<file path="src/rtl/nibble_pkg.sv">
// Shared types and constants for the nibble frame accumulator.
package nibble_pkg;

    // Width of one nibble-adder sum and the largest sum two nibbles can produce.
    localparam int Q_W   = 5;
    localparam int Q_MAX = 30;

    typedef enum logic {
        ST_ACCUM = 1'b0,
        ST_HOLD  = 1'b1
    } state_t;

endpackage : nibble_pkg

</file>
<file path="src/rtl/nibble_sat_add.sv">
// Unsigned saturating add of one nibble-adder sum into an ACC_W accumulator.
// The sample is zero-extended to ACC_W+1 bits, so a carry into bit ACC_W
// means the true sum no longer fits and the result is clamped to all-ones.
module nibble_sat_add
    import nibble_pkg::*;
#(
    parameter int ACC_W = 8
) (
    input  logic [ACC_W-1:0] acc,
    input  logic [Q_W-1:0]   q,
    output logic [ACC_W-1:0] sum,
    output logic             sat
);

    logic [ACC_W:0] ext_sum;

    // Widened add, then clamp on carry-out.
    always_comb begin
        ext_sum = {1'b0, acc} + {{(ACC_W + 1 - Q_W){1'b0}}, q};
        sat     = ext_sum[ACC_W];
        sum     = ext_sum[ACC_W] ? {ACC_W{1'b1}} : ext_sum[ACC_W-1:0];
    end

endmodule : nibble_sat_add

</file>
<file path="src/rtl/nibble_frame_acc.sv">
// Frame accumulator: sums COUNT nibble-adder samples with saturation and
// presents one held frame result over a valid/ready handshake.
//
//   state    | meaning
//   ---------+--------------------------------------------------------------
//   ST_ACCUM | accepting samples; in_ready=1, working acc/counter/flags live
//   ST_HOLD  | frame result held on out_*; out_valid=1, no samples taken
//
// in_ready and out_valid are decoded only from the state register, so there
// is no combinational path from in_valid or out_ready to either handshake
// output. The frame result lives in its own registers so it stays stable
// while held, independent of the working accumulator.
module nibble_frame_acc
    import nibble_pkg::*;
#(
    parameter int COUNT = 16,
    parameter int ACC_W = 8
) (
    input  logic             clk,
    input  logic             rst_n,
    input  logic             flush,
    input  logic             in_valid,
    output logic             in_ready,
    input  logic [Q_W-1:0]   in_q,
    input  logic             in_ctrl,
    output logic             out_valid,
    input  logic             out_ready,
    output logic [ACC_W-1:0] out_sum,
    output logic             out_ovf,
    output logic             out_mix,
    output logic             out_ctrl
);

    localparam int                CNT_W    = $clog2(COUNT + 1);
    localparam logic [CNT_W-1:0] CNT_LAST = CNT_W'(COUNT);

    state_t           state_q, state_d;
    logic [ACC_W-1:0] acc_q, acc_d;
    logic [CNT_W-1:0] cnt_q, cnt_d;
    logic             ovf_q, ovf_d;
    logic             mix_q, mix_d;
    logic             tag_q, tag_d;

    logic [ACC_W-1:0] res_sum_q, res_sum_d;
    logic             res_ovf_q, res_ovf_d;
    logic             res_mix_q, res_mix_d;
    logic             res_ctrl_q, res_ctrl_d;

    logic [ACC_W-1:0] add_sum;
    logic             add_sat;
    logic [CNT_W-1:0] cnt_inc;
    logic             take_in;
    logic             take_out;
    logic             first_smp;
    logic             smp_ovf;
    logic             smp_mix;
    logic             smp_tag;

    nibble_sat_add #(
        .ACC_W (ACC_W)
    ) u_sat_add (
        .acc (acc_q),
        .q   (in_q),
        .sum (add_sum),
        .sat (add_sat)
    );

    // Handshake outputs decoded straight from the state register.
    always_comb begin
        in_ready  = (state_q == ST_ACCUM);
        out_valid = (state_q == ST_HOLD);
    end

    // Per-sample view of the frame flags including the sample being accepted.
    always_comb begin
        cnt_inc   = cnt_q + CNT_W'(1);
        first_smp = (cnt_q == '0);
        smp_tag   = first_smp ? in_ctrl : tag_q;
        smp_mix   = mix_q | (!first_smp && (in_ctrl != tag_q));
        smp_ovf   = ovf_q | add_sat;
        take_in   = (state_q == ST_ACCUM) && in_valid;
        take_out  = (state_q == ST_HOLD) && out_ready;
    end

    // Next-state and datapath update; flush overrides any same-cycle transfer.
    always_comb begin
        state_d    = state_q;
        acc_d      = acc_q;
        cnt_d      = cnt_q;
        ovf_d      = ovf_q;
        mix_d      = mix_q;
        tag_d      = tag_q;
        res_sum_d  = res_sum_q;
        res_ovf_d  = res_ovf_q;
        res_mix_d  = res_mix_q;
        res_ctrl_d = res_ctrl_q;

        if (flush) begin
            state_d = ST_ACCUM;
            acc_d   = '0;
            cnt_d   = '0;
            ovf_d   = 1'b0;
            mix_d   = 1'b0;
            tag_d   = 1'b0;
        end else if (take_in) begin
            acc_d = add_sum;
            cnt_d = cnt_inc;
            ovf_d = smp_ovf;
            mix_d = smp_mix;
            tag_d = smp_tag;
            if (cnt_inc == CNT_LAST) begin
                res_sum_d  = add_sum;
                res_ovf_d  = smp_ovf;
                res_mix_d  = smp_mix;
                res_ctrl_d = smp_tag;
                state_d    = ST_HOLD;
            end
        end else if (take_out) begin
            state_d = ST_ACCUM;
            acc_d   = '0;
            cnt_d   = '0;
            ovf_d   = 1'b0;
            mix_d   = 1'b0;
            tag_d   = 1'b0;
        end
    end

    // State, working accumulator and held result registers.
    always_ff @(posedge clk or negedge rst_n) begin
        if (!rst_n) begin
            state_q    <= ST_ACCUM;
            acc_q      <= '0;
            cnt_q      <= '0;
            ovf_q      <= 1'b0;
            mix_q      <= 1'b0;
            tag_q      <= 1'b0;
            res_sum_q  <= '0;
            res_ovf_q  <= 1'b0;
            res_mix_q  <= 1'b0;
            res_ctrl_q <= 1'b0;
        end else begin
            state_q    <= state_d;
            acc_q      <= acc_d;
            cnt_q      <= cnt_d;
            ovf_q      <= ovf_d;
            mix_q      <= mix_d;
            tag_q      <= tag_d;
            res_sum_q  <= res_sum_d;
            res_ovf_q  <= res_ovf_d;
            res_mix_q  <= res_mix_d;
            res_ctrl_q <= res_ctrl_d;
        end
    end

    // Result port mapping.
    always_comb begin
        out_sum  = res_sum_q;
        out_ovf  = res_ovf_q;
        out_mix  = res_mix_q;
        out_ctrl = res_ctrl_q;
    end

endmodule : nibble_frame_acc

</file>
<file path="config.mk">
export PLATFORM = asap7
export DESIGN_NAME = nibble_frame_acc
export DESIGN_NICKNAME = d
export VERILOG_FILES = /design/src/rtl/nibble_pkg.sv /design/src/rtl/nibble_sat_add.sv /design/src/rtl/nibble_frame_acc.sv
export SDC_FILE = /design/constraint.sdc
export NUM_CORES = 1
export LEC_CHECK = 0
export BUFFER_PORTS_ARGS = -buffer_cell BUFx3_ASAP7_75t_R
export CAP_MARGIN = 20
export CELL_PAD_IN_SITES_DETAIL_PLACEMENT = 0
export CELL_PAD_IN_SITES_GLOBAL_PLACEMENT = 1
export CORE_MARGIN = 2
export CORE_UTILIZATION = 50
export CORNER = WC
export CTS_CLUSTER_SIZE = 24
export DETAILED_ROUTE_END_ITERATION = 10
export PLACE_DENSITY = 0.91
export SYNTH_ARGS = -nofsm -noshare
export SYNTH_HDL_FRONTEND = slang
export SYNTH_SLANG_ARGS = --single-unit
export TNS_END_PERCENT = 10
</file>
<file path="constraint.sdc">
# times in ps, capacitances in fF
create_clock -name clk -period 1645 [get_ports clk]
set_input_delay 493.5 -clock clk [delete_from_list [all_inputs] [get_ports clk]]
set_output_delay 493.5 -clock clk [all_outputs]
set_load 2 [all_outputs]
</file>
---- After elaboration in Yosys (flattened, before gate mapping) ----
Index checks and enable logic that the tools add are counted.
storage, ports and cells
  memories kept ........................... 0
  output and inout port bits .............. 13
  logic and storage cells ................. 45
  flip-flop bits (word level) ............. 28
  memory bits (writable) .................. 0
  memory bits (read-only) ................. 0
  bits of input ports ..................... 11
  latch bits .............................. 0
operators by class
  divide/modulo/power cells ............... 0
  muxes and demuxes ....................... 18
  reduce and logical (&&, ||, !) cells .... 8
  bitwise gates (word level) .............. 4
  magnitude comparators ................... 0
  shift-type cells ........................ 0
  eq/ne operators ......................... 3
  $mul .................................... 0
  add/sub/neg operators ................... 2
operators by type and width
  operator                                                count
  two-way mux 8 bit                                       4
  two-way mux 5 bit                                       3
  two-way mux 1 bit                                       11
  adder 8 x 5 -> 9 bit                                    1
  adder 5 x 1 -> 5 bit (second input constant)            1
  equality test 5 bit (second input constant)             1
  zero test 5 bit                                         1
  logical AND 1 bit                                       3
  inequality test 3 x 2 -> 1 bit (second input constant)  1
  AND reduction 3 bit                                     1
  nonzero test 3 bit                                      1
  NOT 1 bit                                               2
  bitwise OR 1 bit                                        2
  AND reduction 2 bit                                     1
  zero test 1 bit                                         1
  inequality test 1 bit                                   1

---- Depth between registers and ports, before layout ----
Gate-level depths: netlist (run 1).
  word-level depth ........................ 6
  mapped depth ............................ 10
  gate-level depth less buffers ........... 9

---- By module ----
Synthesis (run 1) repeated with hierarchy kept, for this count alone.
unflattened totals
  cells, all modules ...................... 185
  area total of the unflattened synthesis .. 24.873 sq um
modules (own cells, without submodules)
  module            times used  area each (sq um)  cells an instance  seq. area each (sq um)
  nibble_frame_acc  1           19.173             137                10.614
  nibble_sat_add    1           5.701              48                 0.000

---- Least setup slack after synthesis (run 1) ----
Ideal clock, no wire load.
  path kind ............................... input port to flip-flop
  start point ............................. in in_q[0]
  end point ............................... reg acc_q[3]
  setup slack ............................. 763.3 ps
  path buffers ............................ 1
  data required time ...................... 1610.7 ps
  library setup time ...................... 34.3 ps
  arrival time ............................ 847.4 ps
  stages on the path ...................... 10
  cells stage by stage .................... INVx1 -> OR2x2 -> FAx1 -> NOR2x1 -> AO221x1 -> AND3x1 -> NOR3x1 -> BUFx3 -> AO21x1 -> AO22x2
on the way
  word-level cells in the longest chain between the ends .. 4
ends and longest elaborated chain
  item                  RTL line                 source
  start, declared       nibble_frame_acc.sv:24   input logic [Q_W-1:0] in_q,
  adder 8 x 5 -> 9 bit  nibble_sat_add.sv:19     ext_sum = {1'b0, acc} + {{(ACC_W + 1 - Q_W){1'b0}}, q};
  two-way mux 8 bit     nibble_sat_add.sv:21     sum = ext_sum[ACC_W] ? {ACC_W{1'b1}} : ext_sum[ACC_W-1:0];
  two-way mux 8 bit     nibble_frame_acc.sv:105  end else if (take_in) begin
  two-way mux 8 bit     nibble_frame_acc.sv:98   if (flush) begin
  end signal, assigned  nibble_frame_acc.sv:132  acc_q <= '0;
  end signal, assigned  nibble_frame_acc.sv:143  acc_q <= acc_d;
  end, declared         nibble_frame_acc.sv:38   logic [ACC_W-1:0] acc_q, acc_d;
Every way passes these cells.
A chain may end at the register's enable or synchronous reset.

---- Worst setup path in the final report (run 1) ----
  start point ............................. in in_q[0]
  end point ............................... reg res_sum_q[5] (netlist: out_sum[5])
on the way
  word-level cells in the longest chain between the ends .. 2
ends and longest elaborated chain
  item                  RTL line                 source
  adder 8 x 5 -> 9 bit  nibble_sat_add.sv:19
  two-way mux 8 bit     nibble_sat_add.sv:21
  end signal, assigned  nibble_frame_acc.sv:148  res_sum_q <= res_sum_d;
  end, declared         nibble_frame_acc.sv:44   logic [ACC_W-1:0] res_sum_q, res_sum_d;
Every way passes these cells.

==> impl_metrics.tcl, run 1 <==
set metrics [dict create \
    drc_errors 0 \
    async_flop_share_pct 100 \
    synth.area.top_cells "DFFASRHQNx1, INVx1, OR3x1, AO21x1, OA21x2" \
    fin_cells 279 \
    r2r-end "acc_q[5]" \
    worst_pin_slew_ps 181 \
    ant_nets 0 \
    die_h_um 11.1 \
    vias 1746 \
    maxSlewViolCount 0 \
    setup_violations 0 \
    fin_setup_tns_ps 0 \
    die_width_um 11.1 \
    antennaDiodeCount 0 \
    path_clk_slew_ps 69 \
    post-route-period-util_pct 52.8 \
    grt_pass1_vias 1541 \
    cts_max_level 1 \
    postPlaceCellArea_um2 29.2 \
    boundaryPins 24 \
    cts_made_buffers 3 \
    ys_warn_count 1 \
    wl_per_cell_um 1.61 \
    post-cts-setup-buffer-count 0 \
    core_area_um2 47.4 \
    start_kind "primary input" \
    syn_area_per_cell_um2 0.138 \
    seq_area_frac_synth_pct 42.2 \
    insertion_delay_ps 76 \
    power_density_nw_per_um2 905 \
    crit_path_start "in_q[0]" \
    cts_root_buf "BUFx2" \
    p_leak_nw 310 \
    place.gp.congestion 0.514 \
    grt_max_degree 29 \
    r2r_setup_slack_ps 1091 \
    yosys.area.top_type "DFFASRHQNx1" \
    final_net_count 242 \
    rows 25 \
    period_needed_ps 869 \
    yosys_register_bits 28 \
    cap_violations 0 \
    wirelength_um 448 \
    hp-class "flop to flop" \
    dr.pass1.iters 3 \
    crit_path_end_kind "flop" \
    cp.arrival_ps 918 \
    syn2layout_area_growth_pct 17.4 \
    grtUsageTotal_pct 4.47 \
    finClkSkew_ps 9.06 \
    crit_type "primary input to flop" \
    synth_top_area_share_pct 42.2 \
    utilization_pct 62.4 \
    yosys-top-cells-count "INVx1, DFFASRHQNx1, OR3x1, AO21x1, OA21x2" \
    place_inst 275 \
    ir_drop_mv 0.300 \
    dieArea_um2 123 \
    final_cell_area_um2 29.6 \
    grt_pass1_wl_um 731 \
    r2r_start "acc_q[0]" \
    dp_hpwl_um 348 \
    viasPerCell 6.26 \
    drive_gt1_share_pct 30.6 \
    portBuffers 23 \
    path_max_fanout 13 \
    final_hold_viol_count 0 \
    yosysUniqueCellTypes 38 \
    crit_end "out_sum[5]" \
    synth-main-ff-cell "DFFASRHQNx1" \
    rsz0062_at_grt "false" \
    synth_most_common_cell "INVx1" \
    r2r_cells 8 \
    gr-total-overflow 0 \
    syn_area_um2 25.2 \
    drt_iter0_drc 41 \
    cp.required_ps 1694 \
    clock.fmax_mhz 1150 \
    synthCells 182 \
    clk_path_buf_depth 2 \
    min_path_cells 1 \
    status "finished clean" \
    holdBufCountCts 0 \
    clock-sinks 28 \
    slew_headroom_pct 43.6 \
    ctsResizeCount 0 \
    initial_utilization_pct 53.1 \
    cts_tree "done" \
]
-- cell usage in the layout, fill, tap and decap left out, types with 3 or more instances in the layout --
cell         Yosys  routed
AO21x1          12      12
NAND2x1          7       7
OR3x1           14      14
NOR2x1           6       6
DFFASRHQNx1     28      28
AOI21x1          6       6
INVx1           32      32
OA21x2          10      10
BUFx2            3       3
OA211x2          5       5
BUFx3            2      23
OR2x2            5       5
AND2x2           6       6
OAI21x1          4       4
AND3x1           6       6
TIEHIx1          1      28
XNOR2x2          6       6
OAI22x1          3       3
-- cell type report --
type                    count  area, µm²
repair buffers             23       2.01
multi-input cells         113       12.4
clock buffers               4      0.394
inverters                  33       1.46
tie cells                  28       1.22
fillers                   278       17.8
flip-flops and latches     28       10.6
well taps                  50       1.46
-- worst max-delay path, cell delays in order --
cell and delay [ps]:
BUFx3 24, INVx1 16, OR2x2 38, FAx1 62
NOR2x1 31, AO221x1 53, AND3x1 36, NOR3x1 80
OR4x1 48, AND3x1 35
-- worst min-delay path by stage --
stage | startpoint | end | slack [ps]
2_1_floorplan | mix_q | mix_q | 78
3_3_place_gp | mix_q | mix_q | 82
3_5_place_dp | mix_q | mix_q | 82
4_1_cts | mix_q | mix_q | 80
5_1_grt | mix_q | mix_q | 82
6_report | out_sum[4] | out_sum[4] | 80
-- cells by family (layout without fill, tap and decap cells) --
family                     after synthesis  after routing  synth area share, %
AOI/OAI and AO/OA                       51             51                 23.6
xor gates and xnor gates                 9              9                 5.79
adders and majority gates                1              1                0.811
buffers and inverters                   40             60                 8.40
DFF                                     28             28                 42.2
other                                    1             28                0.174
and+or+nand+nor                         52             52                 19.1
-- per-stage QoR --
stage | hold WS (ps) | setup slack [ps] | total power, mW
final | 80.5 | 776 | 0.0268
after floorplan | 78.4 | 763 | 0.0182
after global routing | 82.1 | 758 | 0.0280
after global placement | 81.7 | 697 | 0.0195
after detailed placement | 82.5 | 689 | 0.0195
after CTS | 79.6 | 777 | 0.0270
-- power breakdown --
part           switching, mW  total [mW]  internal [mW]
Sequential          0.000775      0.0117         0.0109
Combinational        0.00375     0.00747        0.00347
Clock                0.00447     0.00756        0.00308
-- per-layer routing --
| layer | wire length (µm) | track usage, % | vias up |
|---|---|---|---|
| M7 | 0 | 0 | - |
| M6 | 0 | 0 | 0 |
| M5 | 14 | 1.24 | 0 |
| M4 | 47 | 1.11 | 13 |
| M3 | 206 | 8.44 | 106 |
| M2 | 181 | 10.9 | 954 |
| M1 | - | - | 673 |
(Power assumes the default switching activity.)
==> inputs of run 2 (changes only) <==
--- a/config.mk
+++ b/config.mk
@@ -5,16 +5,17 @@
 export SDC_FILE = /design/constraint.sdc
 export NUM_CORES = 1
 export LEC_CHECK = 0
+export ABC_AREA = 1
 export BUFFER_PORTS_ARGS = -buffer_cell BUFx3_ASAP7_75t_R
 export CAP_MARGIN = 20
 export CELL_PAD_IN_SITES_DETAIL_PLACEMENT = 0
 export CELL_PAD_IN_SITES_GLOBAL_PLACEMENT = 1
 export CORE_MARGIN = 2
-export CORE_UTILIZATION = 50
+export CORE_UTILIZATION = 42
 export CORNER = WC
 export CTS_CLUSTER_SIZE = 24
 export DETAILED_ROUTE_END_ITERATION = 10
-export PLACE_DENSITY = 0.91
+export PLACE_DENSITY = 0.82
 export SYNTH_ARGS = -nofsm -noshare
 export SYNTH_HDL_FRONTEND = slang
 export SYNTH_SLANG_ARGS = --single-unit
==> constraint.sdc (replaced) <==
# times in ps, capacitances in fF
create_clock -name clk -period 790 [get_ports clk]
set_input_delay 237 -clock clk [delete_from_list [all_inputs] [get_ports clk]]
set_output_delay 237 -clock clk [all_outputs]
set_load 2 [all_outputs]
==> run 2 against run 1 <==
  * Die area up 12%
  * Register-to-register slack worse by 800 ps
  * Final cell count grew 4.7%
  * Via count fell by 9.2%
  * Sequential share of layout area decreased by 0.64 points
  * Non-clock buffer count is the same
  * Critical path depth is 4 lower
  * Final area increased by 1.8%
  * Core utilization shrank 10 points
  * Global-route usage decreased by 0.50 points
  * First-iteration DRC count is 9.8% higher
  * Combinational power rose to 3.3 times the previous value
==> impl_metrics.tcl, run 2 <==
set metrics [dict create \
    status "finished clean" \
    syn_area_per_cell_um2 0.137 \
    start_kind "primary input" \
    dp_hpwl_um 349 \
    ctsResizeCount 0 \
    holdBufCountCts 0 \
    period_needed_ps 509 \
    grt_pass1_vias 1539 \
    clk_path_buf_depth 2 \
    dr.pass1.iters 2 \
    postPlaceCellArea_um2 29.8 \
    dieArea_um2 138 \
    slew_headroom_pct 31.4 \
    place.gp.congestion 0.560 \
    post-route-period-util_pct 64.4 \
    layout_common_cells "INVx1, DFFASRHQNx1, TIEHIx1, NAND2x1, BUFx3" \
    synth_most_common_cell "INVx1" \
    busiest_layer "M2" \
    cp.required_ps 832 \
    crit_chain "BUFx3, NAND2x1, NOR2x1, NAND2x1, INVx1, AOI21x1" \
    rows 28 \
    crit_path_top_delay_cell "INVx1" \
    yosys-top-cells-count "INVx1, DFFASRHQNx1, NAND2x1, AOI21x1" \
    final_common_cell "INVx1" \
    portBuffers 23 \
    path_max_fanout 12 \
    synth-main-ff-cell "DFFASRHQNx1" \
    cts_root_buf "BUFx2" \
    cp_num_buf_inv 2 \
    initial_utilization_pct 43.6 \
    post-cts-setup-buffer-count 0 \
    ys_warn_count 1 \
    grt_max_degree 29 \
    die_width_um 11.8 \
    r2r_cells 7 \
    cp_top_family "simple AND/OR/NAND/NOR gates" \
    yosys_register_bits 28 \
    final_net_count 249 \
    wirelength_um 425 \
    grtUsagem2_pct 9.18 \
    syn2layout_area_growth_pct 19.0 \
    clock.fmax_mhz 1970 \
    die_h_um 11.8 \
    finClkSkew_ps 11.8 \
    synth.area.top_cells "DFFASRHQNx1, AOI21x1, NAND2x1, INVx1, AND2x2" \
    p_leak_nw 303 \
    viasPerCell 5.43 \
    final_cell_area_um2 30.1 \
    grt_pass1_wl_um 731 \
    power_density_nw_per_um2 2230 \
    grtUsageTotal_pct 3.97 \
    drive_gt1_share_pct 25.8 \
    synth_top_area_share_pct 42.0 \
    setup_violations 0 \
    hp-class "flop to flop" \
    async_flop_share_pct 100 \
    cp.arrival_ps 551 \
    critical_path.most_common_cell "NAND2x1" \
    ir_drop_mv 0.803 \
    seq_area_frac_synth_pct 42.0 \
    vias 1585 \
    fin_setup_tns_ps 0 \
    boundaryPins 24 \
    m3_usage_pct 7.58 \
    yosysUniqueCellTypes 28 \
    antennaDiodeCount 0 \
    ant_nets 0 \
    maxSlewViolCount 0 \
    syn_area_um2 25.3 \
    crit_path_end_kind "flop" \
    final_hold_viol_count 0 \
    rsz0062_at_grt "false" \
    wl_per_cell_um 1.46 \
    slowest_delay_ps 116 \
    cts_made_buffers 3 \
    synthCells 185 \
    cts_tree "done" \
    path_clk_slew_ps 68 \
    cap_violations 0 \
    insertion_delay_ps 79 \
    drc_errors 0 \
    cts_max_level 1 \
    core_area_um2 58.0 \
    min_path_cells 1 \
    gr-total-overflow 0 \
    path_depth 6 \
    grt_util_m4_pct 1.68 \
    worst_pin_slew_ps 220 \
    crit_type "primary input to flop" \
    yosys.area.top_type "DFFASRHQNx1" \
    drt_iter0_drc 45 \
    clock-sinks 28 \
]
## run 2: layout make-up
class,count,area (µm²)
sequential,28,10.6
inverter,38,1.76
tie,28,1.22
clock inverter,1,0.0729
clock buffer,3,0.219
fill,320,27.9
multi-input combinational,115,12.6
timing repair buffer,23,2.01
tap,56,1.63
## run 2: worst paths after layout
check | slack (ps) | from | end
setup / recovery | 281 | in_valid | out_sum[3]
hold / removal | 81 | acc_q[7] | acc_q[7]
min in group asynchronous | 155 | rst_n | mix_q
max in group asynchronous | 586 | rst_n | out_sum[3]
hold reg to reg | 81 | acc_q[7] | acc_q[7]
setup reg to reg | 294 | cnt_q[1] | out_ovf
## run 2: routing by layer
layer  vias to the layer above  wire [µm]  share of wire (%)
M1                         651          -                  -
M2                         871        184                 43
M3                          47        199                 47
M4                          16         26                6.1
M5                           0         14                3.3
M6                           0          0                  0
M7                           -          0                  0
## run 2: kinds of logic (layout without fill, tap and decap cells)
family,after synthesis,count (layout),share of synthesized area [%]
DFF,28,28,42.0
xor gates and xnor gates,8,8,5.07
other,1,28,0.173
adders and majority gates,2,2,1.33
buffers and inverters,41,65,8.18
and+or+nand+nor,58,58,21.2
AOI/OAI and AO/OA,47,47,22.1
## run 2: stage by stage
stage	instances	utilization [%]	hold slack (ps)	setup slack, ps	total power, mW
global placement	288	51.4	82.8	187	0.0547
global route	292	51.9	83.3	265	0.0699
floorplan	212	-	78.8	269	0.0509
finish	292	51.9	80.8	281	0.0671
CTS	292	51.9	81.1	277	0.0677
detailed placement	288	51.4	84.0	186	0.0547
## run 2: worst reg2reg max path, stage by stage, from the launching register on
cell and delay, ps:
DFFASRHQNx1 119, NOR2x1 31, AND2x2 43, AND3x1 41, NAND2x1 49, INVx1 119, OAI21x1 48, OAI21x1 18
## run 2: power by group
part / leakage (nW) / internal, mW / total, mW / switching, mW
Clock: 3.89 / 0.00356 / 0.0132 / 0.00964
Sequential: 65.7 / 0.0268 / 0.0295 / 0.00265
Combinational: 233 / 0.0107 / 0.0244 / 0.0135
==> inputs of run 3 (changes only) <==
==> constraint.sdc (replaced) <==
# times in ps, capacitances in fF
create_clock -name clk -period 440 [get_ports clk]
set_input_delay 132 -clock clk [delete_from_list [all_inputs] [get_ports clk]]
set_output_delay 132 -clock clk [all_outputs]
set_load 2 [all_outputs]
==> run 3 against run 2 <==
  * First-iteration DRC count down 49%
  * Worst setup slack got worse by 250 ps
  * Final cell count up 2.7%
  * Combinational power up 81%
  * Register-to-register slack got worse by 270 ps
  * Final area is 2.2% higher
  * Routed wire length is 0.47% higher
  * Global-route usage is essentially flat
==> impl_metrics.tcl, run 3 (synthesized netlist as in run 2, its figures left out) <==
set metrics [dict create \
    utilization_pct 53.1 \
    dp_hpwl_um 355 \
    wl_m3_um 212 \
    ant_nets 0 \
    p_sw_mw 0.0468 \
    cts_max_level 1 \
    start_kind "flop" \
    rsz0062_at_grt "false" \
    worst_pin_slew_ps 183 \
    insertion_delay_ps 80 \
    seq_area_um2 10.6 \
    place.gp.congestion 0.563 \
    rows 28 \
    sw_frac_of_total_pct 38.6 \
    p_leak_nw 320 \
    cp.arrival_ps 458 \
    syn2layout_area_growth_pct 21.7 \
    drc_errors 0 \
    ctsResizeCount 0 \
    finClkSkew_ps 10.8 \
    holdBufCountCts 0 \
    crit_path_start "acc_q[0]" \
    multi_input_area_um2 12.6 \
    crit_path_end_kind "flop" \
    grtUsageTotal_pct 3.99 \
    p_clk_share_pct 20.1 \
    maxSlewViolCount 0 \
    gr-total-overflow 0 \
    path_clk_slew_ps 77 \
    fin_setup_tns_ps 0 \
    setup_violations 0 \
    ir_drop_mv 1.20 \
    final_net_count 257 \
    die_width_um 11.8 \
    layout_common_cells "INVx1, DFFASRHQNx1, TIEHIx1, NAND2x1, BUFx3" \
    seqPwrFrac_pct 43.6 \
    postPlaceCellArea_um2 30.5 \
    highest_layer "M5" \
    status "finished clean" \
    slew_headroom_pct 42.8 \
    r2r_start "acc_q[0]" \
    dp_slack_ps 3.20 \
    dr.pass1.iters 3 \
    drt-m2-wl_um 162 \
    boundaryPins 24 \
    post-cts-setup-buffer-count 0 \
    clk_path_buf_depth 2 \
    power_density_nw_per_um2 3940 \
    cts_tree "done" \
    viasPerCell 5.52 \
    drive_gt1_share_pct 28.3 \
    wl_per_cell_um 1.42 \
    cts_root_buf "BUFx2" \
    drt_iter0_drc 23 \
    clock-sinks 28 \
    p_comb_share_pct 36.3 \
    final_common_cell "INVx1" \
    core_area_um2 58.0 \
    wirelength_um 427 \
    cts_made_buffers 3 \
    antennaDiodeCount 0 \
    initial_utilization_pct 43.6 \
    final_hold_viol_count 0 \
    grt_pass1_wl_um 735 \
    post-route-period-util_pct 93.8 \
    setup_ws_ps 27.4 \
    dr_wl_m4_um 34 \
    grt_pass1_vias 1614 \
    dieArea_um2 138 \
    cap_violations 0 \
    hp-class "primary input to asynchronous set/reset pin" \
    grt_max_degree 29 \
    p_int_mw 0.0742 \
    period_needed_ps 413 \
    cp.required_ps 485 \
    die_h_um 11.8 \
    power_mw 0.121 \
    vias 1657 \
    path_max_fanout 8 \
    clock.fmax_mhz 2420 \
    final_cell_area_um2 30.8 \
    crit_type "flop to flop" \
    fill_cells 322 \
    portBuffers 23 \
]
==> run 3: changes by cell type in the layout (fill, tap and decap cells not counted), sizes merged <==
cell,previous run,this run
BUF,26,34
==> run 3: layout make-up <==
class                           instances  share of cell area (%)
Clock buffer                            3                   0.711
Clock inverter                          1                   0.237
Inverter                               38                    5.73
Multi-Input combinational cell        115                    40.8
Sequential cell                        28                    34.5
Tap cell                               56                    5.31
Tie cell                               28                    3.98
Timing Repair Buffer                   31                    8.72
==> run 3: metrics by stage <==
| step | hold slack [ps] | std cells |
|---|---|---|
| after floorplan | 78.8 | 212 |
| after global placement | 82.5 | 296 |
| after detailed placement | 82.9 | 296 |
| after CTS | 52.9 | 300 |
| after global routing | 48.9 | 300 |
| final | 47.6 | 300 |
==> run 3: power by group through the flow <==
stage          Clock, mW  Sequential (mW)  Combinational, mW
3_5_place_dp           0           0.0543             0.0443
5_1_grt           0.0262           0.0533             0.0466
4_1_cts           0.0249           0.0529             0.0444
3_3_place_gp           0           0.0543             0.0441
2_1_floorplan          0           0.0538             0.0373
6_report          0.0244           0.0529             0.0441
==> run 3: worst paths after layout <==
kind	to	slack [ps]	depth (start not counted)
min in group clk	out_ovf	80	1
max	acc_q[5]	27	8
min	out_mix	48	1
max in group asynchronous	out_sum[6]	345	1
min reg2reg	out_ovf	80	1
max reg2reg	acc_q[5]	27	8
==> run 3: critical path, cell delays in order, from the launching register on <==
cell	delay, ps
DFFASRHQNx1	110
INVx1	33
NAND2x1	29
FAx1	54
NAND3x1	42
AOI21x1	28
BUFx6f	37
AOI21x1	22
OAI21x1	22
==> run 3: metal layers <==
metal | track usage, % | vias to the layer above
M3 | 8.21 | 81
M7 | 0 | -
M6 | 0 | 0
M4 | 1.51 | 18
M1 | - | 667
M2 | 8.54 | 891
M5 | 1.10 | 0
